**src/rtl/mem_arb_pkg.sv**
```systemverilog
// Shared types and constants for the unified memory-port arbiter.
//   state_e  : arbiter FSM states
//   owner_e  : which requester currently owns the memory port
//   arbitrate: fixed-priority pick, D over I
package mem_arb_pkg;

  typedef enum logic [1:0] {
    IDLE  = 2'd0,
    ISSUE = 2'd1,
    WAIT  = 2'd2
  } state_e;

  typedef enum logic [1:0] {
    OWN_NONE = 2'd0,
    OWN_I    = 2'd1,
    OWN_D    = 2'd2
  } owner_e;

  // Instruction fetches are always full 32-bit words.
  localparam logic [2:0] FETCH_CTRL = 3'b010;

  function automatic owner_e arbitrate(input logic d_req, input logic i_req);
    if (d_req)      return OWN_D;
    else if (i_req) return OWN_I;
    else            return OWN_NONE;
  endfunction

endpackage

```
**src/rtl/mem_arb_timer.sv**
```systemverilog
// Wait-state timer for the arbiter.
//   clk, rst : clock, synchronous active-high reset
//   clr      : restart count at zero (has priority over en)
//   en       : count one cycle
//   expire   : count has reached TIMEOUT-1
module mem_arb_timer #(
  parameter int TIMEOUT = 16
) (
  input  logic clk,
  input  logic rst,
  input  logic clr,
  input  logic en,
  output logic expire
);

  localparam int TW = (TIMEOUT > 2) ? $clog2(TIMEOUT) : 1;

  logic [TW-1:0] cnt_q, cnt_d;

  always_comb begin
    cnt_d = cnt_q;
    if (clr)     cnt_d = '0;
    else if (en) cnt_d = cnt_q + 1'b1;
  end

  always_ff @(posedge clk) begin
    if (rst) cnt_q <= '0;
    else     cnt_q <= cnt_d;
  end

  assign expire = (cnt_q == TW'(TIMEOUT - 1));

endmodule

```
**src/rtl/mem_port_arbiter.sv**
```systemverilog
// Shares one memory port between instruction fetch (I) and load/store (D).
// One transaction outstanding at a time, D has fixed priority, and a
// wait-state timeout completes the access with err instead of hanging.
//   clk, rst                      : clock, synchronous active-high reset
//   if_req/if_addr                : fetch request (held until if_valid)
//   if_valid/if_rdata             : registered fetch completion pulse + word
//   d_req/d_we/d_addr/d_wdata/d_ctrl : data request (held until d_valid)
//   d_valid/d_rdata               : registered data completion pulse + data
//   err                           : pulses with the valid of a timed-out access
//   mem_req/we/addr/wdata/ctrl    : memory request, combinational from owner
//   mem_ready/mem_rvalid/mem_rdata: memory accept, response, response data
import mem_arb_pkg::*;

module mem_port_arbiter #(
  parameter int WIDTH   = 64,
  parameter int TIMEOUT = 16
) (
  input  logic             clk,
  input  logic             rst,
  input  logic             if_req,
  input  logic [WIDTH-1:0] if_addr,
  output logic             if_valid,
  output logic [31:0]      if_rdata,
  input  logic             d_req,
  input  logic             d_we,
  input  logic [WIDTH-1:0] d_addr,
  input  logic [WIDTH-1:0] d_wdata,
  input  logic [2:0]       d_ctrl,
  output logic             d_valid,
  output logic [WIDTH-1:0] d_rdata,
  output logic             err,
  output logic             mem_req,
  output logic             mem_we,
  output logic [WIDTH-1:0] mem_addr,
  output logic [WIDTH-1:0] mem_wdata,
  output logic [2:0]       mem_ctrl,
  input  logic             mem_ready,
  input  logic             mem_rvalid,
  input  logic [WIDTH-1:0] mem_rdata
);

  state_e           state_q, state_d;
  owner_e           owner_q, owner_d;
  logic             if_valid_q, if_valid_d;
  logic             d_valid_q, d_valid_d;
  logic             err_q, err_d;
  logic [31:0]      if_rdata_q, if_rdata_d;
  logic [WIDTH-1:0] d_rdata_q, d_rdata_d;
  logic             expire;

  mem_arb_timer #(.TIMEOUT(TIMEOUT)) u_timer (
    .clk    (clk),
    .rst    (rst),
    .clr    (state_q == ISSUE && mem_ready),
    .en     (state_q == WAIT),
    .expire (expire)
  );

  always_comb begin
    state_d    = state_q;
    owner_d    = owner_q;
    if_valid_d = 1'b0;
    d_valid_d  = 1'b0;
    err_d      = 1'b0;
    if_rdata_d = if_rdata_q;
    d_rdata_d  = d_rdata_q;
    unique case (state_q)
      IDLE: begin
        owner_d = arbitrate(d_req, if_req);
        if (owner_d != OWN_NONE) state_d = ISSUE;
      end
      ISSUE: begin
        if (mem_ready) state_d = WAIT;
      end
      WAIT: begin
        // A response in the expiry cycle still counts as success.
        if (mem_rvalid) begin
          // The completing requester still holds req this cycle, so it is
          // masked out of the immediate re-arbitration.
          if (owner_q == OWN_D) begin
            d_valid_d = 1'b1;
            d_rdata_d = mem_rdata;
            owner_d   = arbitrate(1'b0, if_req);
          end else begin
            if_valid_d = 1'b1;
            if_rdata_d = mem_rdata[31:0];
            owner_d    = arbitrate(d_req, 1'b0);
          end
          state_d = (owner_d == OWN_NONE) ? IDLE : ISSUE;
        end else if (expire) begin
          err_d = 1'b1;
          if (owner_q == OWN_D) begin
            d_valid_d = 1'b1;
            d_rdata_d = '0;
          end else begin
            if_valid_d = 1'b1;
            if_rdata_d = '0;
          end
          owner_d = OWN_NONE;
          state_d = IDLE;
        end
      end
      default: begin
        state_d = IDLE;
        owner_d = OWN_NONE;
      end
    endcase
  end

  always_ff @(posedge clk) begin
    if (rst) begin
      state_q    <= IDLE;
      owner_q    <= OWN_NONE;
      if_valid_q <= 1'b0;
      d_valid_q  <= 1'b0;
      err_q      <= 1'b0;
      if_rdata_q <= '0;
      d_rdata_q  <= '0;
    end else begin
      state_q    <= state_d;
      owner_q    <= owner_d;
      if_valid_q <= if_valid_d;
      d_valid_q  <= d_valid_d;
      err_q      <= err_d;
      if_rdata_q <= if_rdata_d;
      d_rdata_q  <= d_rdata_d;
    end
  end

  assign if_valid = if_valid_q;
  assign if_rdata = if_rdata_q;
  assign d_valid  = d_valid_q;
  assign d_rdata  = d_rdata_q;
  assign err      = err_q;

  // Request fields follow the latched owner; the requester keeps them stable.
  assign mem_req   = (state_q == ISSUE);
  assign mem_we    = mem_req && (owner_q == OWN_D) && d_we;
  assign mem_addr  = (owner_q == OWN_D) ? d_addr :
                     (owner_q == OWN_I) ? if_addr : '0;
  assign mem_wdata = (owner_q == OWN_D) ? d_wdata : '0;
  assign mem_ctrl  = (owner_q == OWN_D) ? d_ctrl :
                     (owner_q == OWN_I) ? FETCH_CTRL : 3'b000;

endmodule

```
**config.mk**
```make
export PLATFORM = asap7
export DESIGN_NAME = mem_port_arbiter
export DESIGN_NICKNAME = d
export VERILOG_FILES = /design/src/rtl/mem_arb_pkg.sv /design/src/rtl/mem_arb_timer.sv /design/src/rtl/mem_port_arbiter.sv
export SDC_FILE = /design/constraint.sdc
export NUM_CORES = 1
export LEC_CHECK = 0
export ABC_AREA = 1
export BUFFER_PORTS_ARGS = -buffer_cell BUFx4_ASAP7_75t_R
export CORE_ASPECT_RATIO = 1.2
export CORE_MARGIN = 1.2
export CORE_UTILIZATION = 40
export CORNER = TC
export DETAILED_ROUTE_END_ITERATION = 7
export PLACE_DENSITY = 0.76
export SYNTH_ARGS = -nofsm -noshare
export SYNTH_HDL_FRONTEND = slang
export SYNTH_HIERARCHICAL = 1
export SYNTH_MINIMUM_KEEP_SIZE = 0
export SYNTH_SLANG_ARGS = --single-unit
```
**constraint.sdc**
```tcl
# times in ps, capacitances in fF
create_clock -name clk -period 370 [get_ports clk]
set_clock_uncertainty 5 [all_clocks]
set_input_delay 18.5 -clock clk [delete_from_list [all_inputs] [get_ports clk]]
set_output_delay 18.5 -clock clk [all_outputs]
set_load 3 [all_outputs]
```
==> metrics.txt <==
CTS H-tree lvls=3; CP required=347 ps; Num CTS Buffers=9; die area=314 sq um; Adder-Cell Fraction of Synth Area=0; Post-CTS Setup Bufs=0; final period utilization=0.969; Pwr Density=5590 nW/um^2; min cycle time layout=359 ps; TritonRoute pass-1 iters=4; Compound-Gate Fraction of Synth Area=0.264; largest family of logic cells by synthesized area=simple AND/OR/NAND/NOR gates; HPWL Detailed=3230 microns; Final Setup Violations=0; clk root buf=BUFx4; worst hold-check path type=input pin to register; count of cell types in the netlist=23; CTS tree=built; Routed WL=3990 microns; Pwr Total=866 uW; Max IR drop VDD=0.00248 V; final std cells w/o fill=1489; Layout Nets=1628; Via density=6.42; M4 routed WL=760 microns; Synth top area share=0.333; final setup TNS=0 ps; post-placement cell count=1365; static leakage=170 nW; All-Layer GR Usage=0.147; DR WL/cell=2.68 microns; worst setup margin=11.4 ps; DRC Markers=0; Max Slew Vio Count=0; number of global-route vias before repair=9114; Clock Path Buffers=2; commonest non-fill, non-tap cell in the layout=BUFx4; CTS resizes=0; DR vias=9563; Net Count, Synth=1063; Area after DPL=145 sq um; count of warnings emitted by yosys=33; fill cell count=1262; Critical Path Source Type=register; I/O pin count=498; Seq/Total Area, Yosys=0.333; Critical Path AT=335 ps; global-route wire length before repair=5570 microns; core area=229 sq um; wl on M2=1170 microns; largest net degree at the start of global routing=69; mapped cell area=93.8 sq um; Least-Margin Pin Slew=209 ps; Hold Vio Cnt, Final=0; status=complete, no violations; Antenna Nets Post-Route=0; crit path max fanout=61; DR WL M3=1730 microns; share of cells above drive strength 1=0.530; area grow syn2layout=65.1%; Die H=19.2 microns; # diodes=0; post-synthesis simple-gate area fraction=0.295; post-synth top area cell=DFFHQNx1; xor/xnor cell area share of the yosys netlist=0; Max Cap Viol=0; clock-pin slew on the worst setup and hold paths=33 ps; Mean Syn Cell Area=0.118 sq um; Initial Util=0.409; clock sink total=107; ranking of synthesized cells by area=DFFHQNx1 (33%), NAND2x1 (10%), AO22x1 (9.0%); Worst-Skew Late Latency=68 ps; synthesis-stage register bit count=107; die width=16.4 microns; crit end category=output port; fmax=2.79 GHz; grt ovf=0; Synth Instances=797; FP Rows=61; RSZ-0062 raised after global routing=no; post-place setup slack=55.3 ps; flop2flop setup slack=43 ps; 1st-iter DRT viols=201; most frequent cells in the layout=BUFx4 (506), INVx1 (109), BUFx2 (108), NAND2x1 (107), DFFHQNx1 (106); Design Area, Final=155 sq um; Crit Path Class=register to output port; Slew Limit Headroom=0.348; GPL Wtd Cong=0.591; # port buffers=497
[critical path, cell delays in order, from the launching register on]
cell and delay (ps):
DFFHQNx2 77, INVx1 24, NOR2x1 33, BUFx6f 40
AO22x1 44, BUFx4 30
[report_power, final]
group          switching (mW)  leakage, nW  total, mW  internal (mW)
combinational           0.139          144      0.309          0.169
sequential            0.00336         23.5      0.349          0.346
clock                   0.130         2.50      0.208         0.0777
[repair_timing]
| item | in CTS | in global routing |
|---|---|---|
| hold buffers | 107 | 1 |
| endpoints found under the setup margin | 0 | 0 |
| endpoints found under the hold margin | 98 | 1 |
[flip-flops by register name, summed over array words and instances, names as in the netlist]
register,flops
d_rdata,64
d_valid,1
u_timer/cnt_q,4
state_q,2
err,1
owner_q,2
if_rdata,32
if_valid,1
[final timing paths]
check,start,to,depth (start not counted)
min reg2reg,if_rdata[13],if_rdata[13],3
max reg2reg,u_timer/cnt_q[2],d_rdata[44],9
min,d_req,state_q[0],5
max,owner_q[0],mem_addr[6],5
[cell usage after synthesis (all sizes together)]
cell type,number
AND2,67
AO22,64
OR2,1
OAI22,8
INV,114
NOR2,48
AND3,75
NAND2,111
OAI21,66
AO21,2
AND4,1
NAND3,3
OA21,3
DFFHQN,107
AOI21,60
BUF,67
[stage by stage]
| step | util | hold slack, ps |
|---|---|---|
| 2_1_floorplan | - | 20.2 |
| 3_3_place_gp | 0.631 | 45.6 |
| 3_5_place_dp | 0.631 | 46.2 |
| 4_1_cts | 0.675 | 0.529 |
| 5_1_grt | 0.675 | 0.216 |
| 6_report | 0.675 | 0.328 |
[layer usage]
layer	track usage	up-vias	share of wire
M6	0	0	0
M5	0.0705	2	0.085
M4	0.124	257	0.19
M2	0.258	4839	0.29
M3	0.277	767	0.43
M1	-	3698	-
M7	0	-	0
[cell families (layout without fill, tap and decap cells)]
group / Yosys count / in the layout
buffers and inverters: 181 / 751
DFF: 107 / 107
and+or+nand+nor: 306 / 306
AOI/OAI and AO/OA: 203 / 203
[final cells by class]
cell class | instances | area (sq um) | area share
clock buffer | 11 | 1.33 | 0.00857
clock inverter | 5 | 0.831 | 0.00537
inverter | 114 | 5.09 | 0.0329
multi-input combinational | 509 | 52.4 | 0.339
sequential | 107 | 31.2 | 0.202
tap | 122 | 3.56 | 0.0230
timing repair buffer | 621 | 60.4 | 0.390
Note: power is estimated with default switching activity, not from simulation.
